===== config.mk =====
export PLATFORM = asap7
export DESIGN_NAME = iram_arbiter_flat
export DESIGN_NICKNAME = d
export VERILOG_FILES = /design/src/rtl/iram_arbiter_if.sv /design/src/rtl/iram_arbiter.sv /design/src/flat_wrapper.sv
export SDC_FILE = /design/constraint.sdc
export NUM_CORES = 1
export LEC_CHECK = 0
export BUFFER_PORTS_ARGS = -buffer_cell BUFx2_ASAP7_75t_R
export CAP_MARGIN = 25
export CORE_MARGIN = 2.5
export CORE_UTILIZATION = 31
export CORNER = TC
export CTS_BUF_LIST = BUFx2_ASAP7_75t_R
export DETAILED_ROUTE_END_ITERATION = 8
export HOLD_SLACK_MARGIN = 2.0
export PLACE_DENSITY = 0.86
export SKIP_CTS_REPAIR_TIMING = 1
export SYNTH_ARGS = -nofsm -noshare
export SYNTH_HDL_FRONTEND = slang
export SYNTH_SLANG_ARGS = --single-unit

===== constraint.sdc =====
# times in ps, capacitances in fF
create_clock -name clk -period 185 [get_ports clk]
set_input_delay 0 -clock clk [delete_from_list [all_inputs] [get_ports clk]]
set_output_delay 0 -clock clk [all_outputs]
set_load 5 [all_outputs]

===== src/rtl/iram_arbiter_if.sv =====
// IRAM arbiter bus bundle: fetch port, loader/debug port, IRAM port and
// the fetch stall indicator. The arbiter connects through the slave modport;
// requesters, the IRAM model and testbenches use the master modport.
interface iram_arbiter_if #(
  parameter int unsigned XLEN = 32
);
  // Fetch port
  logic            f_req;
  logic [XLEN-3:0] f_addr;
  logic            f_gnt;
  logic            f_rvalid;
  logic [XLEN-1:0] f_rdata;
  // Loader / debug port
  logic            l_req;
  logic            l_we;
  logic [XLEN-3:0] l_addr;
  logic [XLEN-1:0] l_wdata;
  logic            l_last;
  logic            l_gnt;
  logic            l_rvalid;
  logic [XLEN-1:0] l_rdata;
  // IRAM port
  logic            iram_en;
  logic            iram_we;
  logic [XLEN-3:0] iram_addr;
  logic [XLEN-1:0] iram_wdata;
  logic [XLEN-1:0] iram_rdata;
  // Status
  logic            fetch_stall;

  modport slave (
    input  f_req, f_addr,
    input  l_req, l_we, l_addr, l_wdata, l_last,
    input  iram_rdata,
    output f_gnt, f_rvalid, f_rdata,
    output l_gnt, l_rvalid, l_rdata,
    output iram_en, iram_we, iram_addr, iram_wdata,
    output fetch_stall
  );

  modport master (
    output f_req, f_addr,
    output l_req, l_we, l_addr, l_wdata, l_last,
    output iram_rdata,
    input  f_gnt, f_rvalid, f_rdata,
    input  l_gnt, l_rvalid, l_rdata,
    input  iram_en, iram_we, iram_addr, iram_wdata,
    input  fetch_stall
  );
endinterface


===== src/rtl/iram_arbiter.sv =====
// iram_arbiter: shares one single-port IRAM between instruction fetch and a
// loader/debug port. Loader has priority and a multi-beat loader burst locks
// the port until its l_last beat. Read data returns one cycle after grant,
// steered to the requester recorded in a registered owner tag.
// Optional starvation guard: define IRAM_ARB_STARVE_EN to force one fetch
// slot after STARVE_MAX consecutive loader grants while fetch is waiting.
module iram_arbiter #(
  parameter int unsigned XLEN       = 32,
  parameter int unsigned STARVE_MAX = 8
) (
  input logic          clk,
  input logic          rst,
  iram_arbiter_if.slave bus
);

  if ((STARVE_MAX < 1) || (STARVE_MAX > 255)) begin : g_bad_starve_max
    $error("iram_arbiter: STARVE_MAX must be in 1..255");
  end

`ifdef IRAM_ARB_STARVE_EN
  typedef enum logic [1:0] {
    ST_FETCH = 2'd0,
    ST_LOAD  = 2'd1,
    ST_YIELD = 2'd2
  } state_e;
`else
  typedef enum logic [1:0] {
    ST_FETCH = 2'd0,
    ST_LOAD  = 2'd1
  } state_e;
`endif

  state_e state_q, state_d;

  logic f_gnt;
  logic l_gnt;
  logic f_rvalid_q;
  logic l_rvalid_q;

`ifdef IRAM_ARB_STARVE_EN
  localparam logic [8:0] STARVE_LIM = 9'(STARVE_MAX);

  logic [7:0] starve_cnt_q, starve_cnt_d;
  logic       starve_hit;
`endif

  // State register, owner tag (read-return valids) and starvation counter
  always_ff @(posedge clk or posedge rst) begin
    if (rst) begin
      state_q    <= ST_FETCH;
      f_rvalid_q <= 1'b0;
      l_rvalid_q <= 1'b0;
`ifdef IRAM_ARB_STARVE_EN
      starve_cnt_q <= '0;
`endif
    end else begin
      state_q    <= state_d;
      f_rvalid_q <= f_gnt;
      l_rvalid_q <= l_gnt & ~bus.l_we;
`ifdef IRAM_ARB_STARVE_EN
      starve_cnt_q <= starve_cnt_d;
`endif
    end
  end

  // Grant decision and next state from current owner and requests
  always_comb begin
    state_d = state_q;
    f_gnt   = 1'b0;
    l_gnt   = 1'b0;
    case (state_q)
      ST_FETCH: begin
        if (bus.l_req) begin
          l_gnt = 1'b1;
          if (!bus.l_last) state_d = ST_LOAD;
        end else if (bus.f_req) begin
          f_gnt = 1'b1;
        end
      end
      ST_LOAD: begin
        if (bus.l_req) begin
          l_gnt = 1'b1;
          if (bus.l_last) state_d = ST_FETCH;
        end
      end
`ifdef IRAM_ARB_STARVE_EN
      ST_YIELD: begin
        f_gnt   = bus.f_req;
        state_d = ST_LOAD;
      end
`endif
      default: state_d = ST_FETCH;
    endcase
`ifdef IRAM_ARB_STARVE_EN
    // The grant that brings the waiting count to the limit schedules the
    // yield slot directly, so exactly STARVE_MAX beats precede each fetch slot.
    starve_hit = l_gnt & ~bus.l_last & bus.f_req &
                 (({1'b0, starve_cnt_q} + 9'd1) >= STARVE_LIM);
    if (starve_hit) state_d = ST_YIELD;
`endif
  end

`ifdef IRAM_ARB_STARVE_EN
  // Count loader grants while fetch waits; any fetch grant or idle fetch clears
  always_comb begin
    starve_cnt_d = starve_cnt_q;
    if (f_gnt || !bus.f_req) begin
      starve_cnt_d = '0;
    end else if (l_gnt && (starve_cnt_q != 8'hFF)) begin
      starve_cnt_d = starve_cnt_q + 8'd1;
    end
  end
`endif

  // IRAM port mux from the granted requester
  always_comb begin
    bus.iram_en    = f_gnt | l_gnt;
    bus.iram_we    = l_gnt & bus.l_we;
    bus.iram_addr  = '0;
    bus.iram_wdata = '0;
    if (l_gnt) begin
      bus.iram_addr = bus.l_addr;
    end else if (f_gnt) begin
      bus.iram_addr = bus.f_addr;
    end
    if (l_gnt && bus.l_we) begin
      bus.iram_wdata = bus.l_wdata;
    end
  end

  assign bus.f_gnt       = f_gnt;
  assign bus.l_gnt       = l_gnt;
  assign bus.f_rvalid    = f_rvalid_q;
  assign bus.l_rvalid    = l_rvalid_q;
  assign bus.f_rdata     = bus.iram_rdata;
  assign bus.l_rdata     = bus.iram_rdata;
  assign bus.fetch_stall = bus.f_req & ~f_gnt;

endmodule

===== src/flat_wrapper.sv =====
// flat-port wrapper written by rule: the top's interface ports become plain ports
module iram_arbiter_flat 
#(
  parameter int unsigned XLEN       = 32,
  parameter int unsigned STARVE_MAX = 8
)
  (clk, rst, bus_f_req, bus_f_addr, bus_l_req, bus_l_we, bus_l_addr, bus_l_wdata, bus_l_last, bus_iram_rdata, bus_f_gnt, bus_f_rvalid, bus_f_rdata, bus_l_gnt, bus_l_rvalid, bus_l_rdata, bus_iram_en, bus_iram_we, bus_iram_addr, bus_iram_wdata, bus_fetch_stall);
  iram_arbiter_if #(.XLEN(XLEN)) bus_i ();
  input logic clk;
  input logic rst;
  input wire logic [$bits(bus_i.f_req)-1:0] bus_f_req;
  input wire logic [$bits(bus_i.f_addr)-1:0] bus_f_addr;
  input wire logic [$bits(bus_i.l_req)-1:0] bus_l_req;
  input wire logic [$bits(bus_i.l_we)-1:0] bus_l_we;
  input wire logic [$bits(bus_i.l_addr)-1:0] bus_l_addr;
  input wire logic [$bits(bus_i.l_wdata)-1:0] bus_l_wdata;
  input wire logic [$bits(bus_i.l_last)-1:0] bus_l_last;
  input wire logic [$bits(bus_i.iram_rdata)-1:0] bus_iram_rdata;
  output wire logic [$bits(bus_i.f_gnt)-1:0] bus_f_gnt;
  output wire logic [$bits(bus_i.f_rvalid)-1:0] bus_f_rvalid;
  output wire logic [$bits(bus_i.f_rdata)-1:0] bus_f_rdata;
  output wire logic [$bits(bus_i.l_gnt)-1:0] bus_l_gnt;
  output wire logic [$bits(bus_i.l_rvalid)-1:0] bus_l_rvalid;
  output wire logic [$bits(bus_i.l_rdata)-1:0] bus_l_rdata;
  output wire logic [$bits(bus_i.iram_en)-1:0] bus_iram_en;
  output wire logic [$bits(bus_i.iram_we)-1:0] bus_iram_we;
  output wire logic [$bits(bus_i.iram_addr)-1:0] bus_iram_addr;
  output wire logic [$bits(bus_i.iram_wdata)-1:0] bus_iram_wdata;
  output wire logic [$bits(bus_i.fetch_stall)-1:0] bus_fetch_stall;
  assign bus_i.f_req = bus_f_req;
  assign bus_i.f_addr = bus_f_addr;
  assign bus_i.l_req = bus_l_req;
  assign bus_i.l_we = bus_l_we;
  assign bus_i.l_addr = bus_l_addr;
  assign bus_i.l_wdata = bus_l_wdata;
  assign bus_i.l_last = bus_l_last;
  assign bus_i.iram_rdata = bus_iram_rdata;
  assign bus_f_gnt = bus_i.f_gnt;
  assign bus_f_rvalid = bus_i.f_rvalid;
  assign bus_f_rdata = bus_i.f_rdata;
  assign bus_l_gnt = bus_i.l_gnt;
  assign bus_l_rvalid = bus_i.l_rvalid;
  assign bus_l_rdata = bus_i.l_rdata;
  assign bus_iram_en = bus_i.iram_en;
  assign bus_iram_we = bus_i.iram_we;
  assign bus_iram_addr = bus_i.iram_addr;
  assign bus_iram_wdata = bus_i.iram_wdata;
  assign bus_fetch_stall = bus_i.fetch_stall;
  iram_arbiter #(.XLEN(XLEN), .STARVE_MAX(STARVE_MAX)) u_core (.clk(clk), .rst(rst), .bus(bus_i));
endmodule

==> results of run 1 <==
-- worst max-delay path: stages, from the launching register on --
cell and delay [ps]:
DFFASRHQNx1 61, BUFx3 33, AND3x1 30, AO21x2 21, BUFx2 27
-- sequential cells by signal (all words and copies together), names as in the netlist --
| name | count |
|---|---|
| u_core.bus.l_rvalid | 1 |
| u_core.state_q | 1 |
| u_core.bus.f_rvalid | 1 |
-- per-stage QoR --
step | area (um2) | utilization | hold WS [ps]
after floorplan | 20.0 | - | -14.5
after global placement | 27.8 | 0.463 | 0.149
after detailed placement | 27.8 | 0.463 | 0.149
after CTS | 28.1 | 0.468 | -33.3
after global routing | 32.1 | 0.535 | 3.36
final | 32.1 | 0.535 | 4.98
-- placed cells by master (no fill, tap or decap), drive strengths merged --
master,Yosys,routed
BUF,84,212
AND3,63,63
AND2,31,31
AO21,31,31
INV,5,5
DFFASRHQN,3,3
TIEHI,1,3
OA21,2,2
NAND2,1,1
NOR2,1,1
-- Yosys cell counts --
library cell and number:
BUFx6f 4, AND2x2 31, BUFx2 70, INVx1 5
NAND2x1 1, OA21x2 2, AND3x4 2, AND3x1 61
DFFASRHQNx1 3, AO21x2 27, NOR2x1 1, AO21x1 4
TIEHIx1 1, BUFx3 10
-- layer usage --
metal | vias up | share of wire | global-route usage
M1 | 928 | - | -
M2 | 1128 | 0.28 | 0.0895
M3 | 311 | 0.33 | 0.0800
M4 | 142 | 0.28 | 0.0867
M5 | 0 | 0.11 | 0.0469
M6 | 0 | 0 | 0.00623
M7 | - | 0 | 0
-- layout make-up --
cell class,count,share of cell area
repair buffers,208,0.521
multi-input cells,129,0.372
well taps,56,0.0509
flip-flops and latches,3,0.0355
clock buffers,4,0.00909
inverters,5,0.00682
tie cells,3,0.00409
-- path summary, 6_finish.rpt --
path	start	to	slack (ps)	depth (start not counted)
min in group asynchronous	rst	u_core.bus.l_rvalid	14	5
min reg2reg	u_core.state_q[0]	u_core.bus.f_rvalid	99	2
max	u_core.state_q[0]	bus_iram_addr[22]	-24	4
max reg2reg	u_core.state_q[0]	u_core.state_q[0]	31	3
min	bus_l_last	u_core.state_q[0]	5	4
max in group asynchronous	rst	u_core.state_q[0]	155	5
-- power by group through the flow --
stage	Sequential (W)	Clock [W]	Combinational, W
2_1_floorplan	0.0000165	0	0.000176
3_3_place_gp	0.0000161	0	0.000179
3_5_place_dp	0.0000161	0	0.000180
4_1_cts	0.0000159	0.0000320	0.000181
5_1_grt	0.0000159	0.0000336	0.000258
6_report	0.0000158	0.0000312	0.000249
-- logic make-up (layout without fill, tap and decap cells) --
family                 after synthesis  after routing  share of synthesized area
AO/OA/AOI/OAI                       33             33                      0.166
other                                1              3                    0.00220
buffers and inverters               89            217                      0.341
flip-flops                           3              3                     0.0571
AND/OR/NAND/NOR                     96             96                      0.434
==> out/qor.yml, run 1 <==
yosysWarnings: 1
dpl.cell_count: 368
dieHeight_um: 13.0
min_path_type: "in2reg"
area_growth_pct: 61.2
ys_ff_latch: 3
clockRootBuffer: "BUFx2"
ys_types: 14
ctsHtreeMaxLevel: 1
violations: "negative setup slack"
crit_type: "reg2out"
post-route-min-period_ps: 209
gp_congestion: 0.546
yosysTopAreaCell: "AND3x1"
drt-m2-wl_um: 311
final.fill_count: 301
timing.final.max_slew_violations: 0
worst-slew-pin-transition_ps: 113
antenna_cells: 0
setup_viol: 33
routedWlPerCell_um: 2.77
clkTransAtPathRegs_ps: 9
path_max_fanout: 12
synth.area.top_cells: "AND3x1 (27%), BUFx2 (26%), AO21x2 (14%)"
leakagePower_nw: 31.2
vias: 2509
slew_headroom: 0.646
syn_area_per_cell_um2: 0.0896
multi_input_area_um2: 11.9
pre_cts_ws_ps: 15.1
netlist_area_um2: 19.9
numCtsBuffers: 3
clock-sinks: 3
fin_ws_ps: -23.8
regArea_um2: 1.14
final.setup_skew_ps: 0.758
die_area_um2: 169
maxCapViolCount: 0
ios: 263
p_comb_frac: 0.841
ant_nets: 0
status: "complete, but fails checks"
vdd_drop_max_mv: 1.48
share_seq_of_total_power: 0.053
worstPathRequired_ps: 185
insertion_delay_ps: 34
endpoint_kind: "output port"
cts_tree: "built"
min_period_over_period: 1.13
m3_wirelength_um: 375
grt_remaining_overflow: 0
p_per_area_nw_per_um2: 9240
seq_area_frac_synth: 0.0571
synth_top_area_frac: 0.268
track_usage: 0.0597
drive_gt1_frac: 0.778
critPathArrivalTime_ps: 209
nNetsFinal: 483
io_buffers: 166
fp.dieW_um: 13.0
finalHoldViolations: 0
first_iter_violations: 63
fmax_ghz: 4.79
fin_cells: 408
wirelength_mm: 1.13
route.detailed.drc: 0
grt_pass1_wl_mm: 1.24
row_count: 28
wl_m4_um: 314
grt_max_degree: 39
grt_pass1_vias: 2140
clock_path_buffers: 2
vias_per_cell: 6.15
p_sw_frac: 0.512
worstSetupStartpointType: "flop"
internal_power_w: 0.000145
fin_tns_setup_ps: -509
p_clk_frac: 0.105
design.core.area_um2: 60.0
dpl.hpwl_um: 813
totalPowerFinal_w: 0.000296
start_util: 0.332
synthCells: 222
p_sw_w: 0.000152
dr.pass1.iters: 3
rsz0062_at_grt: "true"
No activity file was read; power rests on OpenSTA's default activity.
==> run 2: changes to the inputs <==
Settings changed: CTS_CLUSTER_SIZE set to 14, PLACE_DENSITY 0.86 to not set, PLACE_DENSITY_LB_ADDON set to 0.12, SKIP_LAST_GASP set to 1.
==> out/qor.yml, run 2 (synthesis results as in run 1) <==
final_common_cell: "BUFx2"
ant_nets: 0
status: "complete, but fails checks"
post-route-min-period_ps: 209
route.detailed.drc: 0
clockRootBuffer: "BUFx2"
wirelength_mm: 1.09
fin_tns_setup_ps: -640
grt_pass1_vias: 2139
area_growth_pct: 54.6
setup_viol: 33
final.setup_skew_ps: 1.08
crit_type: "reg2out"
timing.critical_path.cells: "BUFx6f > AND3x1 > AO21x1 > BUFx2"
first_iter_violations: 53
violations: "negative setup slack"
ios: 263
grt_remaining_overflow: 0
slowest_delay_ps: 64
drive_gt1_frac: 0.778
vias: 2414
clock_path_buffers: 2
row_count: 28
fin_cells: 407
min_path_type: "in2async"
fmax_ghz: 4.79
clkTransAtPathRegs_ps: 9
start_util: 0.332
path_max_fanout: 18
critPathArrivalTime_ps: 209
worstPathRequired_ps: 185
io_buffers: 166
design.core.area_um2: 60.0
slew_headroom: 0.640
timing.final.max_slew_violations: 0
worst-slew-pin-transition_ps: 115
dpl.cell_count: 368
finalHoldViolations: 0
vias_per_cell: 5.93
worstSetupStartpointType: "flop"
dr.pass1.iters: 4
dieHeight_um: 13.0
die_area_um2: 169
insertion_delay_ps: 34
ctsHtreeMaxLevel: 1
leakagePower_nw: 28.4
grt_max_degree: 38
antenna_cells: 0
gp_congestion: 0.545
routedWlPerCell_um: 2.68
min_period_over_period: 1.13
post_dp_cell_area_um2: 27.9
maxCapViolCount: 0
mostFrequentLayoutCells: "BUFx2 (205), AND3x1 (61), AND2x2 (31)"
critPathSlowestCell: "DFFASRHQNx1"
endpoint_kind: "output port"
design_area_um2: 30.8
vdd_drop_max_mv: 1.27
fin_ws_ps: -23.7
clock-sinks: 3
cts_tree: "built"
rsz0062_at_grt: "true"
dpl.hpwl_um: 800
numCtsBuffers: 3
fp.dieW_um: 13.0
nNetsFinal: 482
fin_util: 0.513
track_usage: 0.0613
grt_pass1_wl_mm: 1.27
p_per_area_nw_per_um2: 9150
run 2: changes by cell type in the layout (fill, tap and decap cells not counted), sizes merged:
cell / change
BUF: -1
run 2: cell type report:
| type | count | area [um2] |
|---|---|---|
| Fill cell | 366 | 29.2 |
| Timing Repair Buffer | 207 | 15.4 |
| Multi-Input combinational cell | 129 | 11.9 |
| Tap cell | 56 | 1.63 |
| Sequential cell | 3 | 1.14 |
| Clock buffer | 4 | 0.292 |
| Inverter | 5 | 0.219 |
| Tie cell | 3 | 0.131 |
run 2: final timing paths:
| check | end | slack [ps] | cells past startpoint | from |
|---|---|---|---|---|
| max | bus_iram_addr[1] | -24 | 4 | u_core.state_q[0] |
| min | u_core.state_q[0] | 2 | 4 | rst |
| max reg2reg | u_core.state_q[0] | 34 | 3 | u_core.state_q[0] |
| min reg2reg | u_core.bus.f_rvalid | 100 | 2 | u_core.state_q[0] |
| max in group asynchronous | u_core.bus.f_rvalid | 168 | 4 | rst |
| min in group clk | u_core.state_q[0] | 5 | 4 | bus_l_last |
run 2: worst max-delay path: cells and delay by family, from the launching register on:
kind                   cells  cell delay (ps)
flip-flops                 1               64
AO/OA/AOI/OAI              1               20
AND/OR/NAND/NOR            1               28
buffers and inverters      2               58
run 2: power by group:
part           internal [W]  switching (W)
clock             0.0000215     0.00000949
sequential        0.0000152    0.000000733
combinational     0.0000966       0.000138
total              0.000133       0.000148
run 2: routing by layer:
layer	routed length (um)	global-route usage	vias to the layer above
M4	286	0.0896	143
M6	0	0.00403	0
M1	-	-	926
M3	342	0.0754	276
M5	153	0.0500	0
M7	0	0	-
M2	309	0.0994	1069
run 2: per-stage QoR:
| step | power, W | hold WS (ps) | worst slack [ps] |
|---|---|---|---|
| after floorplan | 0.000193 | -14.5 | 9.41 |
| after global placement | 0.000197 | 0.149 | 11.4 |
| after detailed placement | 0.000197 | 0.149 | 10.5 |
| after CTS | 0.000229 | -32.8 | -27.6 |
| after global routing | 0.000294 | 2.34 | -34.5 |
| final | 0.000281 | 1.60 | -23.7 |
==> run 3: changes to the inputs <==
Settings changed: CORE_MARGIN 2.5 to not set, CTS_BUF_LIST BUFx2_ASAP7_75t_R to not set.
==> out/qor.yml, run 3 (synthesis results as in run 1) <==
cts_tree: "built"
worst_r2r_path_depth: 3
slew_headroom: 0.647
use_m3: 0.101
grt_max_degree: 35
crit_path_end: "bus_iram_addr[28]"
busiest_layer: "M2"
start_util: 0.320
path_max_fanout: 9
reg2reg_from: "u_core.state_q[0]"
die_area_um2: 100
status: "complete, but fails checks"
critPathSlowestCell: "DFFASRHQNx1"
ctsHtreeMaxLevel: 1
min_period_over_period: 1.13
min_path_type: "in2async"
worst-slew-pin-transition_ps: 113
route.detailed.drc: 0
first_iter_violations: 65
dr.pass1.iters: 4
antenna_cells: 0
wirelength_um: 729
gp_congestion: 0.559
violations: "negative setup slack"
ant_nets: 0
clock_path_buffers: 2
ff2ff_setup_slack_ps: 29
setup_viol: 32
cp.depth: 4
critPathArrivalTime_ps: 208
cp_num_buf_inv: 2
io_buffers: 166
drt-m2-wl_um: 229
final.setup_skew_ps: 1.11
use_m4: 0.0641
routedWlPerCell_um: 1.77
fin_ws_ps: -23.5
dieHeight_um: 10.0
clockRootBuffer: "BUFx2"
pre_cts_ws_ps: 13.0
p_per_area_nw_per_um2: 9020
worstPathRequired_ps: 185
worstSetupStartpointType: "flop"
dpl.cell_count: 374
vias: 2391
track_usage: 0.0734
finalHoldViolations: 0
timing.final.max_slew_violations: 0
insertion_delay_ps: 34
fmax_ghz: 4.80
area_growth_pct: 58.5
clkTransAtPathRegs_ps: 9
grt_use_m2: 0.152
critPathTopFamily: "flip-flops"
wl_m4_um: 162
leakagePower_nw: 29.6
endpoint_kind: "output port"
post-route-min-period_ps: 208
final.fill_count: 381
crit_start: "u_core.state_q[0]"
clock-sinks: 3
dpl.hpwl_um: 543
fin_cells: 413
fin_util: 0.507
nNetsFinal: 486
slowest_delay_ps: 65
vias_per_cell: 5.79
timing.critical_path.cells: "BUFx3 > AND3x1 > AO21x2 > BUFx2"
grt_pass1_wl_um: 954
ios: 263
design.core.area_um2: 62.2
numCtsBuffers: 3
grt_pass1_vias: 2089
fp.dieW_um: 10.0
final_common_cell: "BUFx2"
crit_type: "reg2out"
drive_gt1_frac: 0.780
grt_remaining_overflow: 0
maxCapViolCount: 0
row_count: 29
m3_wirelength_um: 263
rsz0062_at_grt: "true"
r2r_end: "u_core.state_q[0]"
vdd_drop_max_mv: 1.67
mostFrequentLayoutCells: "BUFx2 (200), AND3x1 (61), AND2x2 (31)"
run 3: area by class of cell:
cell class,count,area [um2],area share
clock buffer,4,0.292,0.00925
inverter,5,0.219,0.00693
multi-input combinational,129,11.9,0.379
sequential,3,1.14,0.0361
tap,58,1.69,0.0536
tie,3,0.131,0.00416
timing repair buffer,211,16.1,0.511
run 3: per-stage QoR:
step,total power (W),instance area (um2),hold WS (ps),TNS [ps]
finish,0.000284,31.5,0.767,-637
detailed placement,0.000198,28.4,0.149,0
CTS,0.000230,28.7,-32.2,-699
global placement,0.000198,28.4,0.149,0
global route,0.000293,31.5,1.57,-860
floorplan,0.000193,20.0,-14.5,0
run 3: report_power, final:
group,switching [W],internal (W),total [W]
Combinational,0.000136,0.000101,0.000237
Clock,0.00000944,0.0000215,0.0000309
Sequential,0.000000782,0.0000153,0.0000160
Total,0.000147,0.000138,0.000284
run 3: layer usage:
metal  vias up  share of wire
M2        1041           0.31
M6           0              0
M7           -              0
M5           0           0.10
M3         270           0.36
M4         146           0.22
M1         934              -
run 3: how the worst min path moves through the flow:
stage,endpoint,slack (ps)
finish,u_core.state_q[0],0.8
global route,u_core.bus.f_rvalid,2
CTS,u_core.bus.f_rvalid,-32
detailed placement,bus_f_rdata[5],0.1
global placement,bus_f_rdata[5],0.1
floorplan,u_core.bus.f_rvalid,-14
run 3: worst min-delay path, stage by stage:
cell   delay, ps
BUFx2         15
BUFx2         17
BUFx2         17
INVx1         13
